This run uses the IHP SG13G2 PDK with a modified .lib file. The gates' delay, capacitance and power values were changed, so the results differ from those of the original IHP SG13G2. The other PDK files (.lef, .gds, wire RC) are unchanged.

File: src/rtl/pr_axi_pkg.sv
// Shared constants, FSM state and address-channel payload for the PR-region AXI4 burst master.
package pr_axi_pkg;

    localparam int unsigned AXI_ADDR_W = 16;
    localparam int unsigned LEN_W      = 8;
    localparam int unsigned BEAT_BYTES = 32;
    localparam int unsigned BEAT_SHIFT = $clog2(BEAT_BYTES);
    localparam int unsigned BEATS_4K   = 4096 / BEAT_BYTES;
    localparam int unsigned PAGE_OFF_W = $clog2(BEATS_4K);

    localparam logic [2:0] AXI_SIZE_32B   = 3'b101;
    localparam logic [1:0] AXI_BURST_INCR = 2'b01;
    localparam logic [3:0] AXI_CACHE      = 4'b0011;
    localparam logic [2:0] AXI_PROT       = 3'b000;
    localparam logic [1:0] AXI_RESP_OKAY  = 2'b00;

    typedef enum logic [2:0] {
        ST_IDLE,
        ST_ADDR,
        ST_WDAT,
        ST_BRSP,
        ST_RDAT,
        ST_DONE
    } state_e;

    typedef struct packed {
        logic [AXI_ADDR_W-1:0] addr;
        logic [LEN_W-1:0]      len;
    } ax_t;

endpackage

File: src/rtl/pr_axi_seg_calc.sv
// Burst segmentation: length of the next 4 KB-bounded segment, and the address/remaining
// count after the segment currently in flight completes.
module pr_axi_seg_calc
    import pr_axi_pkg::*;
#(
    parameter int unsigned BEATS_W = 9
) (
    input  logic [PAGE_OFF_W-1:0] beat_off_i,
    input  logic [BEATS_W-1:0]    rem_i,
    output logic [LEN_W-1:0]      len_o,
    input  logic [AXI_ADDR_W-1:0] cur_addr_i,
    input  logic [BEATS_W-1:0]    cur_rem_i,
    input  logic [LEN_W-1:0]      cur_len_i,
    output logic [AXI_ADDR_W-1:0] next_addr_o,
    output logic [BEATS_W-1:0]    next_rem_o
);

    logic [BEATS_W-1:0] room;
    logic [BEATS_W-1:0] seg;
    logic [BEATS_W-1:0] cur_seg;

    always_comb begin
        room        = BEATS_W'(BEATS_4K) - BEATS_W'(beat_off_i);
        seg         = (rem_i < room) ? rem_i : room;
        len_o       = LEN_W'(seg - BEATS_W'(1));
        cur_seg     = BEATS_W'(cur_len_i) + BEATS_W'(1);
        // address arithmetic wraps modulo the 16-bit window
        next_addr_o = cur_addr_i + (AXI_ADDR_W'(cur_seg) << BEAT_SHIFT);
        next_rem_o  = cur_rem_i - cur_seg;
    end

endmodule

File: src/rtl/pr_axi_burst_master.sv
// Command-to-AXI4 burst engine for the PR region: splits one command into INCR bursts,
// streams write/read data and reports a single completion status.
module pr_axi_burst_master
    import pr_axi_pkg::*;
#(
    parameter int unsigned DATA_W    = 256,
    parameter int unsigned ADDR_W    = 16,
    parameter int unsigned MAX_BEATS = 256
) (
    input  logic                      s_axi_aclk,
    input  logic                      reset,
    input  logic                      cmd_valid,
    output logic                      cmd_ready,
    input  logic                      cmd_write,
    input  logic [ADDR_W-1:0]         cmd_addr,
    input  logic [$clog2(MAX_BEATS):0] cmd_beats,
    input  logic [DATA_W-1:0]         wr_data,
    input  logic                      wr_valid,
    output logic                      wr_ready,
    output logic [DATA_W-1:0]         rd_data,
    output logic                      rd_valid,
    input  logic                      rd_ready,
    output logic                      rd_last,
    output logic                      done_valid,
    output logic                      done_err,
    output logic [ADDR_W-1:0]         m_axi_awaddr,
    output logic [7:0]                m_axi_awlen,
    output logic [2:0]                m_axi_awsize,
    output logic [1:0]                m_axi_awburst,
    output logic                      m_axi_awvalid,
    input  logic                      m_axi_awready,
    output logic                      m_axi_awlock,
    output logic [3:0]                m_axi_awcache,
    output logic [2:0]                m_axi_awprot,
    output logic [DATA_W-1:0]         m_axi_wdata,
    output logic [DATA_W/8-1:0]       m_axi_wstrb,
    output logic                      m_axi_wlast,
    output logic                      m_axi_wvalid,
    input  logic                      m_axi_wready,
    input  logic [1:0]                m_axi_bresp,
    input  logic                      m_axi_bvalid,
    output logic                      m_axi_bready,
    output logic [ADDR_W-1:0]         m_axi_araddr,
    output logic [7:0]                m_axi_arlen,
    output logic [2:0]                m_axi_arsize,
    output logic [1:0]                m_axi_arburst,
    output logic                      m_axi_arvalid,
    input  logic                      m_axi_arready,
    output logic                      m_axi_arlock,
    output logic [3:0]                m_axi_arcache,
    output logic [2:0]                m_axi_arprot,
    input  logic [DATA_W-1:0]         m_axi_rdata,
    input  logic [1:0]                m_axi_rresp,
    input  logic                      m_axi_rlast,
    input  logic                      m_axi_rvalid,
    output logic                      m_axi_rready
);

    localparam int unsigned BEATS_W = $clog2(MAX_BEATS) + 1;

    state_e                state_q, state_d;
    ax_t                   ax_q, ax_d;
    logic [AXI_ADDR_W-1:0] addr_d;
    logic [BEATS_W-1:0]    rem_q, rem_d;
    logic [LEN_W-1:0]      beat_q, beat_d;
    logic                  write_q, write_d;
    logic                  err_q, err_d;
    logic                  cmd_ready_q, cmd_ready_d;

    logic [LEN_W-1:0]      len_nxt;
    logic [AXI_ADDR_W-1:0] next_addr;
    logic [BEATS_W-1:0]    next_rem;
    logic                  beat_last;
    logic                  rlast_unused;

    // Beat counting governs burst boundaries; the slave's rlast is ignored.
    assign rlast_unused = m_axi_rlast;

    // Length follows the address/remaining values being loaded, so aw/ar fields are registered.
    pr_axi_seg_calc #(
        .BEATS_W (BEATS_W)
    ) u_seg_calc (
        .beat_off_i  (addr_d[11:BEAT_SHIFT]),
        .rem_i       (rem_d),
        .len_o       (len_nxt),
        .cur_addr_i  (ax_q.addr),
        .cur_rem_i   (rem_q),
        .cur_len_i   (ax_q.len),
        .next_addr_o (next_addr),
        .next_rem_o  (next_rem)
    );

    assign beat_last = (beat_q == ax_q.len);

    always_comb begin
        state_d = state_q;
        addr_d  = ax_q.addr;
        rem_d   = rem_q;
        beat_d  = beat_q;
        write_d = write_q;
        err_d   = err_q;
        case (state_q)
            ST_IDLE: begin
                if (cmd_valid && cmd_ready_q) begin
                    addr_d  = cmd_addr & ~AXI_ADDR_W'(BEAT_BYTES - 1);
                    rem_d   = cmd_beats;
                    write_d = cmd_write;
                    beat_d  = '0;
                    err_d   = (cmd_beats == '0);
                    state_d = (cmd_beats == '0) ? ST_DONE : ST_ADDR;
                end
            end
            ST_ADDR: begin
                beat_d = '0;
                if (write_q && m_axi_awready) begin
                    state_d = ST_WDAT;
                end else if (!write_q && m_axi_arready) begin
                    state_d = ST_RDAT;
                end
            end
            ST_WDAT: begin
                if (wr_valid && m_axi_wready) begin
                    beat_d = beat_q + LEN_W'(1);
                    if (beat_last) begin
                        state_d = ST_BRSP;
                    end
                end
            end
            ST_BRSP: begin
                if (m_axi_bvalid) begin
                    err_d   = err_q | (m_axi_bresp != AXI_RESP_OKAY);
                    addr_d  = next_addr;
                    rem_d   = next_rem;
                    beat_d  = '0;
                    state_d = (next_rem == '0) ? ST_DONE : ST_ADDR;
                end
            end
            ST_RDAT: begin
                if (m_axi_rvalid && rd_ready) begin
                    err_d  = err_q | (m_axi_rresp != AXI_RESP_OKAY);
                    beat_d = beat_q + LEN_W'(1);
                    if (beat_last) begin
                        addr_d  = next_addr;
                        rem_d   = next_rem;
                        beat_d  = '0;
                        state_d = (next_rem == '0) ? ST_DONE : ST_ADDR;
                    end
                end
            end
            ST_DONE: state_d = ST_IDLE;
            default: state_d = ST_IDLE;
        endcase
        cmd_ready_d = (state_d == ST_IDLE);
        ax_d        = '{addr: addr_d, len: len_nxt};
    end

    always_ff @(posedge s_axi_aclk) begin
        if (reset) begin
            state_q     <= ST_IDLE;
            ax_q        <= '0;
            rem_q       <= '0;
            beat_q      <= '0;
            write_q     <= 1'b0;
            err_q       <= 1'b0;
            cmd_ready_q <= 1'b0;
        end else begin
            state_q     <= state_d;
            ax_q        <= ax_d;
            rem_q       <= rem_d;
            beat_q      <= beat_d;
            write_q     <= write_d;
            err_q       <= err_d;
            cmd_ready_q <= cmd_ready_d;
        end
    end

    assign cmd_ready     = cmd_ready_q;
    assign done_valid    = (state_q == ST_DONE);
    assign done_err      = (state_q == ST_DONE) && err_q;

    assign m_axi_awaddr  = ax_q.addr;
    assign m_axi_awlen   = ax_q.len;
    assign m_axi_awsize  = AXI_SIZE_32B;
    assign m_axi_awburst = AXI_BURST_INCR;
    assign m_axi_awlock  = 1'b0;
    assign m_axi_awcache = AXI_CACHE;
    assign m_axi_awprot  = AXI_PROT;
    assign m_axi_awvalid = (state_q == ST_ADDR) && write_q;

    assign m_axi_araddr  = ax_q.addr;
    assign m_axi_arlen   = ax_q.len;
    assign m_axi_arsize  = AXI_SIZE_32B;
    assign m_axi_arburst = AXI_BURST_INCR;
    assign m_axi_arlock  = 1'b0;
    assign m_axi_arcache = AXI_CACHE;
    assign m_axi_arprot  = AXI_PROT;
    assign m_axi_arvalid = (state_q == ST_ADDR) && !write_q;

    // Data streams pass straight through while the matching data state is active.
    assign m_axi_wdata   = wr_data;
    assign m_axi_wstrb   = '1;
    assign m_axi_wvalid  = (state_q == ST_WDAT) && wr_valid;
    assign m_axi_wlast   = (state_q == ST_WDAT) && beat_last;
    assign wr_ready      = (state_q == ST_WDAT) && m_axi_wready;
    assign m_axi_bready  = (state_q == ST_BRSP);

    assign rd_data       = m_axi_rdata;
    assign rd_valid      = (state_q == ST_RDAT) && m_axi_rvalid;
    assign rd_last       = rd_valid && beat_last && (next_rem == '0);
    assign m_axi_rready  = (state_q == ST_RDAT) && rd_ready;

endmodule

File: config.mk
export PLATFORM = ihp-sg13g2
export DESIGN_NAME = pr_axi_burst_master
export DESIGN_NICKNAME = d
export VERILOG_FILES = /design/src/rtl/pr_axi_pkg.sv /design/src/rtl/pr_axi_seg_calc.sv /design/src/rtl/pr_axi_burst_master.sv
export SDC_FILE = /design/constraint.sdc
export NUM_CORES = 1
export LEC_CHECK = 0
export BUFFER_PORTS_ARGS = -buffer_cell sg13g2_buf_4
export CORE_AREA = 35 35 365 368
export DETAILED_ROUTE_END_ITERATION = 7
export DIE_AREA = 0 0 400 403
export LIB_FILES = /design/modified/sg13g2_stdcell_typ_1p20V_25C.lib
export PLACE_DENSITY = 0.34
export SYNTH_ARGS = -nofsm -noshare
export SYNTH_HDL_FRONTEND = slang
export SYNTH_SLANG_ARGS = --single-unit
File: constraint.sdc
create_clock -name s_axi_aclk -period 2.5 [get_ports s_axi_aclk]
set_clock_uncertainty 0.1 [all_clocks]
set_input_delay 0.375 -clock s_axi_aclk [delete_from_list [all_inputs] [get_ports s_axi_aclk]]
set_output_delay 0.375 -clock s_axi_aclk [all_outputs]
set_load 0.01 [all_outputs]
File: ihp-sg13g2_excerpts/config.mk
# Excerpt of ihp-sg13g2/config.mk
# The design's config.mk overrides what is set with ?=.
export DONT_USE_CELLS += \
sg13g2_lgcp_1 \
sg13g2_sighold \
sg13g2_slgcp_1 \
sg13g2_dfrbp_2
export CORE_MARGIN ?= 17.5
export PLACE_DENSITY ?= 0.65
export MIN_ROUTING_LAYER    ?= Metal2
export MAX_ROUTING_LAYER    ?= Metal5
File: ihp-sg13g2_excerpts/tech.lef
# Excerpt of ihp-sg13g2/lef/sg13g2_tech.lef
LAYER Metal2
  TYPE ROUTING ;
  DIRECTION VERTICAL ;
  PITCH 0.48 ;
  WIDTH 0.20 ;
END Metal2
LAYER Metal3
  TYPE ROUTING ;
  DIRECTION HORIZONTAL ;
  PITCH 0.42 ;
  WIDTH 0.20 ;
END Metal3
LAYER Metal4
  TYPE ROUTING ;
  DIRECTION VERTICAL ;
  PITCH 0.48 ;
  WIDTH 0.20 ;
END Metal4
LAYER Metal5
  TYPE ROUTING ;
  DIRECTION HORIZONTAL ;
  PITCH 0.42 ;
  WIDTH 0.20 ;
END Metal5
# Excerpt of ihp-sg13g2/lef/sg13g2_stdcell.lef
SITE CoreSite
  CLASS CORE ;
  SIZE 0.48 BY 3.78 ;
END CoreSite
File: ihp-sg13g2_excerpts/setRC.tcl
# Excerpt of ihp-sg13g2/setRC.tcl
# Resistance in kohm and capacitance in pF, per um of wire. Final timing uses extracted values instead.
set_layer_rc -layer Metal2 -resistance 2.53519E-03 -capacitance 1.69121E-04
set_layer_rc -layer Metal3 -resistance 1.54329E-03 -capacitance 1.82832E-04
set_layer_rc -layer Metal4 -resistance 6.31424E-04 -capacitance 1.66454E-04
set_layer_rc -layer Metal5 -resistance 6.84051E-04 -capacitance 8.57431E-05
set_wire_rc -signal -resistance 2.07259E-03 -capacitance 1.73072E-04
set_wire_rc -clock -resistance 2.48603E-03 -capacitance 1.44812E-04
File: ihp-sg13g2_excerpts/modified/cells.lib
/* Modified .lib (not the original IHP SG13G2 values) */
/* Excerpt of the modified library that the flow read. Cells: for some kinds of gate, the type with
   the most instances after synthesis of the first run. It also covers part of the worst setup path
   after synthesis of the first run. Delay tables are given for some arcs of that path, cut to the
   rows and columns near its slews and loads. Where several tables fit an arc's edges, the slowest
   sets its delay; tables that set no delay on this path are left out. Further tables are examples,
   with their first few index points only. Other cells, attributes and tables are omitted. */
/* /design/modified/sg13g2_stdcell_typ_1p20V_25C.lib (modified) */
library (sg13g2_stdcell_typ_1p20V_25C) {
  delay_model : table_lookup;
  capacitive_load_unit (1,pf);
  leakage_power_unit : "1pW";
  time_unit : "1ns";
  voltage_unit : "1V";
  nom_voltage : 1.2;
  power_lut_template (POWER_7x7ds1) {
    variable_1 : input_transition_time;
    variable_2 : total_output_net_capacitance;
  }
  lu_table_template (TIMING_DELAY_7x7ds1) {
    variable_1 : input_net_transition;
    variable_2 : total_output_net_capacitance;
  }
  power_lut_template (passive_POWER_7x1ds1) {
    variable_1 : input_transition_time;
  }
  cell (sg13g2_a21o_1) {
    area : 12.7008;
    pin (X) {
      direction : "output";
      function : "((A1*A2)+B1)";
      timing () {
        related_pin : "A1";
        timing_sense : positive_unate;
        timing_type : combinational;
        when : "!B1";
        cell_rise (TIMING_DELAY_7x7ds1) {
          index_1 ("0.0186, 0.0966, 0.174");
          index_2 ("0.001, 0.0234");
          values ( \
            "0.067038, 0.125712", \
            "0.0968137, 0.155591", \
            "0.117916, 0.177625" \
          );
        }
      }
    }
    pin (A1) {
      direction : "input";
      capacitance : 0.00293499;
    }
    pin (A2) {
      direction : "input";
      capacitance : 0.00303193;
    }
    pin (B1) {
      direction : "input";
      capacitance : 0.00284216;
    }
  }
  cell (sg13g2_a21oi_1) {
    area : 9.072;
    cell_leakage_power : 143.096;
    pin (Y) {
      direction : "output";
      function : "!((A1*A2)+B1)";
    }
    pin (A1) {
      direction : "input";
      capacitance : 0.00325503;
    }
    pin (A2) {
      direction : "input";
      capacitance : 0.00329345;
    }
    pin (B1) {
      direction : "input";
      capacitance : 0.00310855;
    }
  }
  cell (sg13g2_and2_1) {
    area : 9.072;
    cell_leakage_power : 209.167;
    pin (X) {
      direction : "output";
      function : "(A*B)";
    }
    pin (A) {
      direction : "input";
      capacitance : 0.00282224;
    }
    pin (B) {
      direction : "input";
      capacitance : 0.00281509;
    }
  }
  cell (sg13g2_and4_1) {
    area : 14.5152;
    pin (X) {
      direction : "output";
      function : "(A*B*C*D)";
      timing () {
        related_pin : "C";
        timing_sense : positive_unate;
        timing_type : combinational;
        cell_rise (TIMING_DELAY_7x7ds1) {
          index_1 ("0.0186, 0.0966");
          index_2 ("0.001, 0.0234");
          values ( \
            "0.151958, 0.245159", \
            "0.183663, 0.277188" \
          );
        }
      }
    }
    pin (A) {
      direction : "input";
      capacitance : 0.00263044;
    }
    pin (B) {
      direction : "input";
      capacitance : 0.00277033;
    }
    pin (C) {
      direction : "input";
      capacitance : 0.00276522;
    }
    pin (D) {
      direction : "input";
      capacitance : 0.00277406;
    }
  }
  cell (sg13g2_buf_1) {
    area : 7.2576;
    cell_leakage_power : 141.206;
    pin (X) {
      direction : "output";
      function : "A";
      internal_power () {
        related_pin : "A";
        rise_power (POWER_7x7ds1) {
          index_1 ("0.0186, 0.0966");
          index_2 ("0.001, 0.0234");
          values ( \
            "0.00708588, 0.00759428", \
            "0.00674938, 0.0071661" \
          );
        }
      }
    }
    pin (A) {
      direction : "input";
      capacitance : 0.00285187;
    }
  }
  cell (sg13g2_buf_8) {
    area : 23.5872;
    pin (X) {
      direction : "output";
      function : "A";
      timing () {
        related_pin : "A";
        timing_sense : positive_unate;
        timing_type : combinational;
        cell_rise (TIMING_DELAY_7x7ds1) {
          index_1 ("0.0966, 0.174");
          index_2 ("0.001, 0.1872");
          values ( \
            "0.074006, 0.132479", \
            "0.093438, 0.153462" \
          );
        }
      }
    }
    pin (A) {
      direction : "input";
      capacitance : 0.0107929;
    }
  }
  cell (sg13g2_dfrbpq_1) {
    area : 48.9888;
    cell_leakage_power : 1041.45;
    pin (Q) {
      direction : "output";
      function : "IQ";
      timing () {
        related_pin : "CLK";
        timing_sense : non_unate;
        timing_type : rising_edge;
        cell_rise (TIMING_DELAY_7x7ds1) {
          index_1 ("0.0186, 0.0966");
          index_2 ("0.0234, 0.039");
          values ( \
            "0.254789, 0.304603", \
            "0.298657, 0.348604" \
          );
        }
      }
    }
    pin (CLK) {
      direction : "input";
      capacitance : 0.00324053;
      internal_power () {
        rise_power (passive_POWER_7x1ds1) {
          index_1 ("0.0186, 0.0966");
          values ( \
            "0.00950025, 0.00916803" \
          );
        }
      }
    }
    pin (D) {
      direction : "input";
      capacitance : 0.00166096;
    }
    pin (RESET_B) {
      direction : "input";
      capacitance : 0.00595139;
    }
    ff (IQ,IQN) {
      clear : "RESET_B'";
      clocked_on : "CLK";
      next_state : "D";
    }
  }
  cell (sg13g2_inv_1) {
    area : 5.4432;
    cell_leakage_power : 64.8933;
    pin (Y) {
      direction : "output";
      function : "!(A)";
      timing () {
        related_pin : "A";
        timing_sense : negative_unate;
        timing_type : combinational;
        cell_rise (TIMING_DELAY_7x7ds1) {
          index_1 ("0.0186, 0.0966, 0.174");
          index_2 ("0.001, 0.0234, 0.039");
          values ( \
            "0.0217986, 0.0899907, 0.135825", \
            "0.0422234, 0.135022, 0.182683", \
            "0.0524269, 0.170692, 0.223911" \
          );
        }
      }
    }
    pin (A) {
      direction : "input";
      capacitance : 0.00283878;
    }
  }
  cell (sg13g2_mux2_1) {
    area : 18.144;
    cell_leakage_power : 450.8;
    pin (X) {
      direction : "output";
      function : "(!S*A0)+(S*A1)";
      timing () {
        related_pin : "A0";
        timing_sense : positive_unate;
        timing_type : combinational;
        cell_rise (TIMING_DELAY_7x7ds1) {
          index_1 ("0.0186, 0.0966");
          index_2 ("0.001, 0.0234, 0.039");
          values ( \
            "0.0956479, 0.181146, 0.234887", \
            "0.138643, 0.224544, 0.278402" \
          );
        }
      }
    }
    pin (A0) {
      direction : "input";
      capacitance : 0.00266933;
    }
    pin (A1) {
      direction : "input";
      capacitance : 0.00276923;
    }
    pin (S) {
      direction : "input";
      capacitance : 0.0048483;
    }
  }
  cell (sg13g2_nand2_1) {
    area : 7.2576;
    cell_leakage_power : 81.2456;
    pin (Y) {
      direction : "output";
      function : "!(A*B)";
    }
    pin (A) {
      direction : "input";
      capacitance : 0.00386715;
    }
    pin (B) {
      direction : "input";
      capacitance : 0.00399068;
    }
  }
  cell (sg13g2_nand2_2) {
    area : 10.8864;
    pin (Y) {
      direction : "output";
      function : "!(A*B)";
      timing () {
        related_pin : "B";
        timing_sense : negative_unate;
        timing_type : combinational;
        cell_fall (TIMING_DELAY_7x7ds1) {
          index_1 ("0.0186, 0.0966, 0.174");
          index_2 ("0.001, 0.0468");
          values ( \
            "0.0248195, 0.0985569", \
            "0.0424431, 0.125913", \
            "0.0523375, 0.14926" \
          );
        }
      }
    }
    pin (A) {
      direction : "input";
      capacitance : 0.00749277;
    }
    pin (B) {
      direction : "input";
      capacitance : 0.00765559;
    }
  }
  cell (sg13g2_nor2_1) {
    area : 7.2576;
    cell_leakage_power : 141.799;
    pin (Y) {
      direction : "output";
      function : "!(A+B)";
      timing () {
        related_pin : "A";
        timing_sense : negative_unate;
        timing_type : combinational;
        cell_rise (TIMING_DELAY_7x7ds1) {
          index_1 ("0.0186, 0.0966");
          index_2 ("0.001, 0.0234, 0.039");
          values ( \
            "0.0390115, 0.160813, 0.244307", \
            "0.0610179, 0.189757, 0.273533" \
          );
        }
      }
    }
    pin (A) {
      direction : "input";
      capacitance : 0.00276702;
    }
    pin (B) {
      direction : "input";
      capacitance : 0.00265634;
    }
  }
  cell (sg13g2_o21ai_1) {
    area : 9.072;
    cell_leakage_power : 179.829;
    pin (Y) {
      direction : "output";
      function : "!((A1+A2)*B1)";
      timing () {
        related_pin : "A1";
        timing_sense : negative_unate;
        timing_type : combinational;
        cell_rise (TIMING_DELAY_7x7ds1) {
          index_1 ("0.0186, 0.0966, 0.174");
          index_2 ("0.001, 0.0234, 0.039");
          values ( \
            "0.0501311, 0.16772, 0.248238", \
            "0.0715112, 0.192024, 0.272754", \
            "0.085413, 0.212824, 0.293849" \
          );
        }
      }
      internal_power () {
        related_pin : "B1";
        rise_power (POWER_7x7ds1) {
          index_1 ("0.0186, 0.0966");
          index_2 ("0.001, 0.0234");
          values ( \
            "0.00153626, 0.00200214", \
            "0.00139714, 0.00178803" \
          );
        }
      }
    }
    pin (A1) {
      direction : "input";
      capacitance : 0.00458531;
    }
    pin (A2) {
      direction : "input";
      capacitance : 0.00454322;
    }
    pin (B1) {
      direction : "input";
      capacitance : 0.0043651;
    }
  }
  cell (sg13g2_or2_1) {
    area : 9.072;
    cell_leakage_power : 224.045;
    pin (X) {
      direction : "output";
      function : "(A+B)";
    }
    pin (A) {
      direction : "input";
      capacitance : 0.00222187;
    }
    pin (B) {
      direction : "input";
      capacitance : 0.00206741;
    }
  }
  cell (sg13g2_or3_1) {
    area : 12.7008;
    pin (X) {
      direction : "output";
      function : "(A+B+C)";
      timing () {
        related_pin : "B";
        timing_sense : positive_unate;
        timing_type : combinational;
        cell_fall (TIMING_DELAY_7x7ds1) {
          index_1 ("0.0186, 0.0966, 0.174");
          index_2 ("0.001, 0.0234");
          values ( \
            "0.166539, 0.264022", \
            "0.203154, 0.300985", \
            "0.23032, 0.330208" \
          );
        }
      }
    }
    pin (A) {
      direction : "input";
      capacitance : 0.00233481;
    }
    pin (B) {
      direction : "input";
      capacitance : 0.00227487;
    }
    pin (C) {
      direction : "input";
      capacitance : 0.00216277;
    }
  }
  cell (sg13g2_tiehi) {
    area : 7.2576;
    cell_leakage_power : 66.1954;
    pin (L_HI) {
      direction : "output";
      function : "1";
    }
  }
  cell (sg13g2_xnor2_1) {
    area : 14.5152;
    cell_leakage_power : 235.668;
    pin (Y) {
      direction : "output";
      function : "!(A^B)";
      timing () {
        related_pin : "B";
        timing_sense : positive_unate;
        timing_type : combinational;
        when : "A";
        cell_rise (TIMING_DELAY_7x7ds1) {
          index_1 ("0.0186, 0.0966");
          index_2 ("0.001, 0.0234");
          values ( \
            "0.0517346, 0.102521", \
            "0.0762516, 0.128183" \
          );
        }
      }
    }
    pin (A) {
      direction : "input";
      capacitance : 0.00635262;
    }
    pin (B) {
      direction : "input";
      capacitance : 0.00574979;
    }
  }
}
# results with the modified .lib
## Cells and area after synthesis of the first run, for the excerpt's cell types

Cells by type:

| cell type | count | area (um2) |
|---|---|---|
| buf_1 | 631 | 4579.5 |
| nor2_1 | 68 | 493.5 |
| o21ai_1 | 61 | 553.4 |
| nand2_1 | 50 | 362.9 |
| dfrbpq_1 | 42 | 2057.5 |
| a21oi_1 | 40 | 362.9 |
| and2_1 | 34 | 308.4 |
| xnor2_1 | 31 | 450.0 |
| a21o_1 | 28 | 355.6 |
| inv_1 | 24 | 130.6 |
| and4_1 | 10 | 145.2 |
| or2_1 | 9 | 81.6 |
| or3_1 | 6 | 76.2 |
| buf_8 | 3 | 70.8 |
| nand2_2 | 3 | 32.7 |
| mux2_1 | 1 | 18.1 |
| tiehi | 1 | 7.3 |
| other types (20) | 224 | 2494.1 |
| total | 1266 | 12580.3 |

## Cell delays on the worst setup path before layout of the first run

No wires, ideal clock.

| launch | value |
|---|---|
| path kind | register -> register |
| clock arrival at the launching flip-flop | 0.0000 ns |

Arcs:

| cell type | timing arc | transitions | input transition (ns) | fanout | load capacitance (pF) | arc delay (ns) |
|---|---|---|---|---|---|---|
| dfrbpq_1 | CLK->Q | rise->rise | 0.0000 | 3 | 0.0239 | 0.2458 |
| buf_8 | A->X | rise->rise | 0.1207 | 9 | 0.0334 | 0.0903 |
| xnor2_1 | B->Y | rise->rise | 0.0273 | 2 | 0.0070 | 0.0681 |
| and4_1 | C->X | rise->rise | 0.0701 | 1 | 0.0029 | 0.1808 |
| buf_1 | A->X | rise->rise | 0.0436 | 4 | 0.0230 | 0.0987 |
| nand2_2 | B->Y | rise->fall | 0.0807 | 6 | 0.0171 | 0.0676 |
| a221oi_1 | B2->Y | fall->rise | 0.0497 | 5 | 0.0154 | 0.2054 |
| and4_1 | D->X | rise->rise | 0.2148 | 1 | 0.0049 | 0.2364 |
| buf_4 | A->X | rise->rise | 0.0535 | 6 | 0.0183 | 0.0820 |
| and4_1 | A->X | rise->rise | 0.0291 | 1 | 0.0034 | 0.1418 |
| buf_2 | A->X | rise->rise | 0.0454 | 4 | 0.0208 | 0.0785 |
| nand2_2 | B->Y | rise->fall | 0.0428 | 2 | 0.0090 | 0.0437 |
| xor2_1 | B->X | fall->fall | 0.0319 | 1 | 0.0022 | 0.0682 |
| or3_1 | B->X | fall->fall | 0.0450 | 1 | 0.0034 | 0.1893 |
| a22oi_1 | A1->Y | fall->rise | 0.0461 | 1 | 0.0049 | 0.0722 |
| buf_4 | A->X | rise->rise | 0.0680 | 8 | 0.0359 | 0.0996 |
| a21o_1 | A1->X | rise->rise | 0.0425 | 1 | 0.0049 | 0.0863 |
| buf_4 | A->X | rise->rise | 0.0298 | 8 | 0.0235 | 0.0752 |
| and2_1 | A->X | rise->rise | 0.0323 | 1 | 0.0016 | 0.0828 |

| at the end point | value |
|---|---|
| arrival | 2.2125 ns |
| required time | 2.2646 ns |
| slack | 0.0521 ns |

# results with the modified .lib
==> out/qor.yml, run 1 <==
post-route-util_pct: 11.4
io_buffers: 84
cts_buffer_depth: 2
overflow: 0
clkSinkCount: 42
fp.dieH_um: 403
pin_count: 1183
synth_xor_area_share_pct: 4.38
max_cap_viol_count: 0
taps: 0
worstPathRequired_ps: 2030
synth_warnings: 1
clk_latency_ps: 140
worstSetupPathType: "flop to primary output"
period_share_pct: 101
worst_hold_slack_ps: 243
fin_setup_tns_ps: -15.4
hold_violations: 0
fin_ws_ps: -15.4
slew_viol_final: 0
metal2Wirelength_um: 27400
critPathMaxFanout: 4
fillers: 8267
dieArea_um2: 161000
rows: 87
status: "complete, but fails checks"
track_usage_pct: 5.04
fanout_violations: 0
drcViolationCount: 0
leakage_nw: 6910
synthMuxAreaShare_pct: 0.144
multiInputGateArea_um2: 5630
synth_cell_types: 37
drtAntennaViolNets: 0
wl_metal3_um: 27200
post-dp-hpwl_um: 57900
cts_hold_buffers: 0
grt_max_degree: 9
antenna_cells: 0
grt_pass1_wl_um: 81700
hold_class: "flop to flop"
tightestPinTransition_ps: 231
dpl.cell_count: 1020
syn_area_per_cell_um2: 9.94
synth_seq_cells: 42
clockRootBuffer: "buf_16"
relSlewSlack_pct: 90.8
first_pass_iters: 4
yosysSeqAreaShare_pct: 16.4
path_clk_slew_ps: 20
ff_latch_area_um2: 2070
num_vias: 6791
violations: "negative setup slack"
wl_um: 66100
h-tree-depth: 3
syn_area_um2: 12600
wl_per_cell_um: 62.2
grt_pass1_vias: 7252
drt-initial-drc-count: 344
ys_top_cells_by_area: "buf_1 (36%), dfrbpq_1 (16%), o21ai_1 (4.4%), nor2_1 (3.9%), xnor2_1 (3.6%)"
max_freq_mhz: 398
cts_tree: "done"
pre_cts_slack_ps: -66.1
layout_commonest_cell: "buf_1"
highest_layer: "Metal5"
ir_worst_vdd_mv: 8.32
routed-wl-metal4_um: 10400
endpoint_kind: "primary output"
core_um2: 108000
netlist_instances: 1266
initial_utilization_pct: 11.6
gp_congestion: 0.514
mostFrequentLayoutCells: "buf_1 (183), buf_4 (96), tiehi (84), nor2_1 (66), o21ai_1 (61)"
worstSetupStartpointType: "flop"
die_w_um: 400
synth_compound_area_share_pct: 15.1
antenna_found_initial: 0
cts_made_buffers: 9
vias_per_cell: 6.39
synthSimpleGateAreaFrac_pct: 24.2
min_period_ps: 2520
crit_arrival_ps: 2040
setup_violations: 1
synth_comb_area_leader: "buffers and inverters"
rsz0062_at_grt: "yes"
final_nets: 1611
synth_top_cell_by_area: "buf_1"
finalNonFillerCells: 1062
area_growth_pct: -1.79
power_density_nw_per_um2: 393
yosysTopAreaCellShare_pct: 36.4
layout-drive-gt1-share_pct: 18.5
## power by group
part,switching [mW],internal (mW)
clock network,0.316,0.708
registers,0.0918,0.931
logic,1.47,1.34
total,1.88,2.98
## cell usage after synthesis
cell and number:
a21o_1 28, a21oi_1 40, a21oi_2 2, a221oi_1 27, a22oi_1 19, and2_1 34
and3_1 10, and4_1 10, buf_1 631, buf_2 9, buf_4 9, buf_8 3
dfrbpq_1 42, inv_1 24, mux2_1 1, nand2_1 50, nand2_2 3, nand2b_1 11
nand3_1 33, nand3b_1 7, nand4_1 13, nor2_1 68, nor2_2 3, nor2b_1 17
nor3_1 30, nor3_2 1, nor4_1 16, nor4_2 1, o21ai_1 61, or2_1 9
or3_1 6, or4_1 7, or4_2 1, tiehi 1, tielo 1, xnor2_1 31
xor2_1 7
## through the flow
stage	power [mW]	cell area, um^2
6_report	4.86	12400
5_1_grt	5.22	12400
4_1_cts	4.82	12100
3_5_place_dp	3.65	11500
3_3_place_gp	3.66	11500
2_1_floorplan	2.87	13400
## path summary, 6_finish.rpt
path             startpoint  slack [ps]  cells after the start             end
max          m_axi_arlen[0]         -20                     16         rd_last
min               beat_q[7]         240                      2       beat_q[7]
max reg2reg  m_axi_arlen[0]          30                     17  m_axi_arlen[0]
min reg2reg       beat_q[7]         240                      2       beat_q[7]
## repair_timing
item	in CTS	in global routing
resized for setup	21	28
cloned	0	0
pin swaps	11	46
setup endpoints to repair	9	10
setup buffers	17	17
## metal layers
| metal | GRT usage, % | vias up |
|---|---|---|
| Metal1 | - | 3094 |
| Metal2 | 9.49 | 3182 |
| Metal3 | 7.40 | 477 |
| Metal4 | 3.48 | 38 |
| Metal5 | 0.305 | - |
## layout make-up
cell class / instances / share of cell area, %
flip-flops and latches: 42 / 16.7
tie cells: 110 / 6.46
multi-input cells: 546 / 45.5
inverters: 24 / 1.07
clock buffers: 15 / 3.74
repair buffers: 325 / 26.5
## critical path, cell delays in order (launching register included)
cell	delay [ps]
dfrbpq_2	210
buf_8	60
buf_8	50
nand3b_1	60
a21oi_2	60
buf_2	70
or3_1	240
a21o_2	160
nand2_2	40
nand2_1	40
o21ai_1	70
a22oi_1	100
or4_1	280
or3_1	220
buf_4	80
nor3_2	70
buf_4	90
## cell families (layout without fill, tap and decap cells)
family,count (synthesis),count (layout)
XOR/XNOR,38,38
multiplexers,1,1
other,2,110
AND/OR/NAND/NOR,330,330
flip-flops,42,42
AO/OA/AOI/OAI,177,177
buffers and inverters,676,364
## state kept, by name (all words and copies together) (netlist names)
signal / cells
write_q: 1
state_q: 3
cmd_ready: 1
err_q: 1
beat_q: 8
m_axi_arlen: 8
rem_q: 9
m_axi_araddr: 11
(Power assumes the default switching activity.)
==> inputs of run 2 (changes only) <==
--- a/config.mk
+++ b/config.mk
@@ -5,12 +5,14 @@
 export SDC_FILE = /design/constraint.sdc
 export NUM_CORES = 1
 export LEC_CHECK = 0
+export ABC_AREA = 1
 export BUFFER_PORTS_ARGS = -buffer_cell sg13g2_buf_4
-export CORE_AREA = 35 35 365 368
+export CORE_AREA = 35 35 370 373
 export DETAILED_ROUTE_END_ITERATION = 7
-export DIE_AREA = 0 0 400 403
+export DIE_AREA = 0 0 405 408
 export LIB_FILES = /design/modified/sg13g2_stdcell_typ_1p20V_25C.lib
-export PLACE_DENSITY = 0.34
+export PLACE_DENSITY = 0.31
+export SETUP_SLACK_MARGIN = 0.3
 export SYNTH_ARGS = -nofsm -noshare
 export SYNTH_HDL_FRONTEND = slang
 export SYNTH_SLANG_ARGS = --single-unit
# results with the modified .lib
==> out/qor.yml, run 2 <==
status: "finished clean"
crit_arrival_ps: 2300  # +260 ps
num_vias: 5104  # -25%
swShare_pct: 36.3  # -2.3 points
path_clk_slew_ps: 20  # about the same
taps: 0  # unchanged
drtAntennaViolNets: 0  # unchanged
synth_cell_types: 31  # -16%
tightestPinTransition_ps: 358  # +128 ps
r2r_slack_ps: 100  # +70 ps
slew_viol_final: 0  # unchanged
synthMostInstantiatedCell: "buf_1"
reg2reg_to: "m_axi_araddr[11]"
grt_pass1_wl_um: 78900  # -3.4%
initial_utilization_pct: 9.33  # -2.3 points
cpMostUsedCell: "buf_1"
fp.dieH_um: 408  # +1.2%
first_pass_iters: 4  # unchanged
synth_seq_cells: 42  # unchanged
period_share_pct: 95.8  # -4.8 points
cts_tree: "done"
cts_hold_buffers: 0  # unchanged
io_buffers: 84  # unchanged
netlist_instances: 1096  # -13%
r2r_start: "m_axi_arlen[1]"
h-tree-depth: 3  # unchanged
max_freq_mhz: 417  # +5.0%
dieArea_um2: 165000  # +2.5%
p_seq_share_pct: 21.8  # +0.8 points
fin_ws_ps: 104  # +120 ps
endpoint: "m_axi_araddr[11]"
cp_top_family: "buffers and inverters"
syn_area_um2: 10400  # -17%
critPathMaxFanout: 3  # -1
cpPeakStageDelay_ps: 230  # -50 ps
track_usage_pct: 5.01  # -0.033 points
layout-drive-gt1-share_pct: 27.0  # +8.6 points
yosysTopAreaCellShare_pct: 42.6  # +6.2 points
synth_warnings: 1  # unchanged
final_nets: 1482  # -8.0%
vias_per_cell: 5.47  # -14%
p_int_mw: 2.87  # -3.4%
combPwrFrac_pct: 55.5  # -2.3 points
synthFlopType: "dfrbpq_1"
overflow: 0  # unchanged
largest_reg_flops: 11  # unchanged
syn_area_per_cell_um2: 9.48  # -4.6%
crit_buf_inv: 21  # +16
core_um2: 111000  # +2.6%
hp-start: "err_q"
post-route-util_pct: 9.61  # -1.8 points
rsz0062_at_grt: "yes"
antenna_found_initial: 0  # unchanged
worstSetupStartpoint: "m_axi_arlen[1]"
clkSinkCount: 42  # unchanged
rr_worst_depth: 32  # +15
crit_cells: 32  # +16
layout_commonest_cell: "buf_1"
drt-initial-drc-count: 207  # -40%
max_cap_viol_count: 0  # unchanged
clockRootBuffer: "buf_16"
fin_setup_tns_ps: 0  # +15.4 ps
pin_count: 1183  # unchanged
ys_top_cells_by_area: "buf_1 (43%), dfrbpq_1 (20%), nand2_1 (8.8%), xnor2_1 (4.1%), nor2_1 (3.5%)"
mostFrequentLayoutCells: "buf_1 (193), nand2_1 (90), buf_4 (89), tiehi (84), buf_2 (43)"
fanout_violations: 0  # unchanged
clkPwrFrac_pct: 22.7  # +1.5 points
synth_commonest_cells: "buf_1 (609), nand2_1 (126), nor2_1 (50)"
slowest_stage: "dfrbpq_2"
setup_violations: 0  # -1
wl_per_cell_um: 71.4  # +15%
die_w_um: 405  # +1.3%
relSlewSlack_pct: 85.7  # -5.1 points
antenna_cells: 0  # unchanged
drcViolationCount: 0  # unchanged
ir_worst_vdd_mv: 7.15  # -14%
rows: 88  # +1.1%
cts_buffer_depth: 2  # unchanged
synth_top_cell_by_area: "buf_1"
area_growth_pct: 3.00
worstSetupPathType: "flop to flop"
endpoint_kind: "flop"
grt_max_degree: 9  # unchanged
worstSetupStartpointType: "flop"
power_density_nw_per_um2: 423  # +7.5%
clk_latency_ps: 140  # about the same
yosysSeqAreaShare_pct: 19.8  # +3.5 points
pre_cts_slack_ps: -44.0  # +22.1 ps
hold_violations: 0  # unchanged
grt_pass1_vias: 5542  # -24%
post-dp-hpwl_um: 60100  # +3.9%
worstPathRequired_ps: 2400  # +370 ps
min_period_ps: 2400  # -120 ps
switchingPower_mw: 1.64  # -13%
hold_class: "flop to flop"
gp_congestion: 0.560  # +9.1%
wl_um: 66600  # +0.74%
cts_made_buffers: 9  # unchanged
leakage_nw: 7220  # +4.5%
-- run 2: kinds of logic after synthesis --
| family | after synthesis | synth area share (%) |
|---|---|---|
| xor+xnor | 44 | 6.15 |
| compound gates | 55 | 5.26 |
| other cells | 2 | 0.140 |
| buf+inv | 664 | 45.8 |
| flops | 42 | 19.8 |
| simple gates | 289 | 22.8 |
-- run 2: how the worst min path moves through the flow --
stage	to	slack [ps]	depth (start not counted)
finish	err_q	260	2
global route	rem_q[1]	260	2
CTS	m_axi_arlen[0]	250	2
detailed placement	err_q	250	2
global placement	err_q	250	2
floorplan	err_q	200	2
-- run 2: metal layers --
| layer | global-route usage [%] | wire [um] |
|---|---|---|
| Metal2 | 9.18 | 28100 |
| Metal3 | 8.37 | 30300 |
| Metal4 | 2.53 | 7320 |
| Metal5 | 0.223 | 852 |
-- run 2: timing repair --
action	CTS	global route
setup endpoints to repair	12	23
setup buffers	100	10
pin swaps	35	22
endpoints found under the hold margin	0	0
cloned	0	0
gates resized for setup	65	44
-- run 2: per-stage QoR --
step / hold slack [ps] / std cells / instance area, um^2 / total power, mW
2_1_floorplan: 198 / 1204 / 11200 / 2.46
3_3_place_gp: 251 / 808 / 8990 / 3.05
3_5_place_dp: 254 / 808 / 8990 / 3.05
4_1_cts: 246 / 923 / 10500 / 4.51
5_1_grt: 264 / 933 / 10700 / 4.87
6_report: 263 / 933 / 10700 / 4.52
-- run 2: area by class of cell --
type                       count  area (um^2)
multi-input combinational    388         3860
tie                          110          798
sequential                    42         2070
clock buffer                  15          463
timing repair buffer         326         3190
fill                        8523       101000
inverter                      52          316
-- run 2: worst register-to-register path, delay by kind of cell, from the launching register on --
kind | cells | stage delay (ps)
compound gates | 2 | 180
flops | 1 | 230
simple gates | 8 | 490
xor+xnor | 1 | 100
buf+inv | 21 | 1200
-- run 2: power groups by stage --
stage | Combinational, mW | Clock [mW] | Sequential (mW)
2_1_floorplan | 1.46 | 0 | 1.00
3_3_place_gp | 2.06 | 0 | 0.988
3_5_place_dp | 2.06 | 0 | 0.990
4_1_cts | 2.47 | 1.05 | 0.988
5_1_grt | 2.79 | 1.08 | 0.998
6_report | 2.51 | 1.03 | 0.986
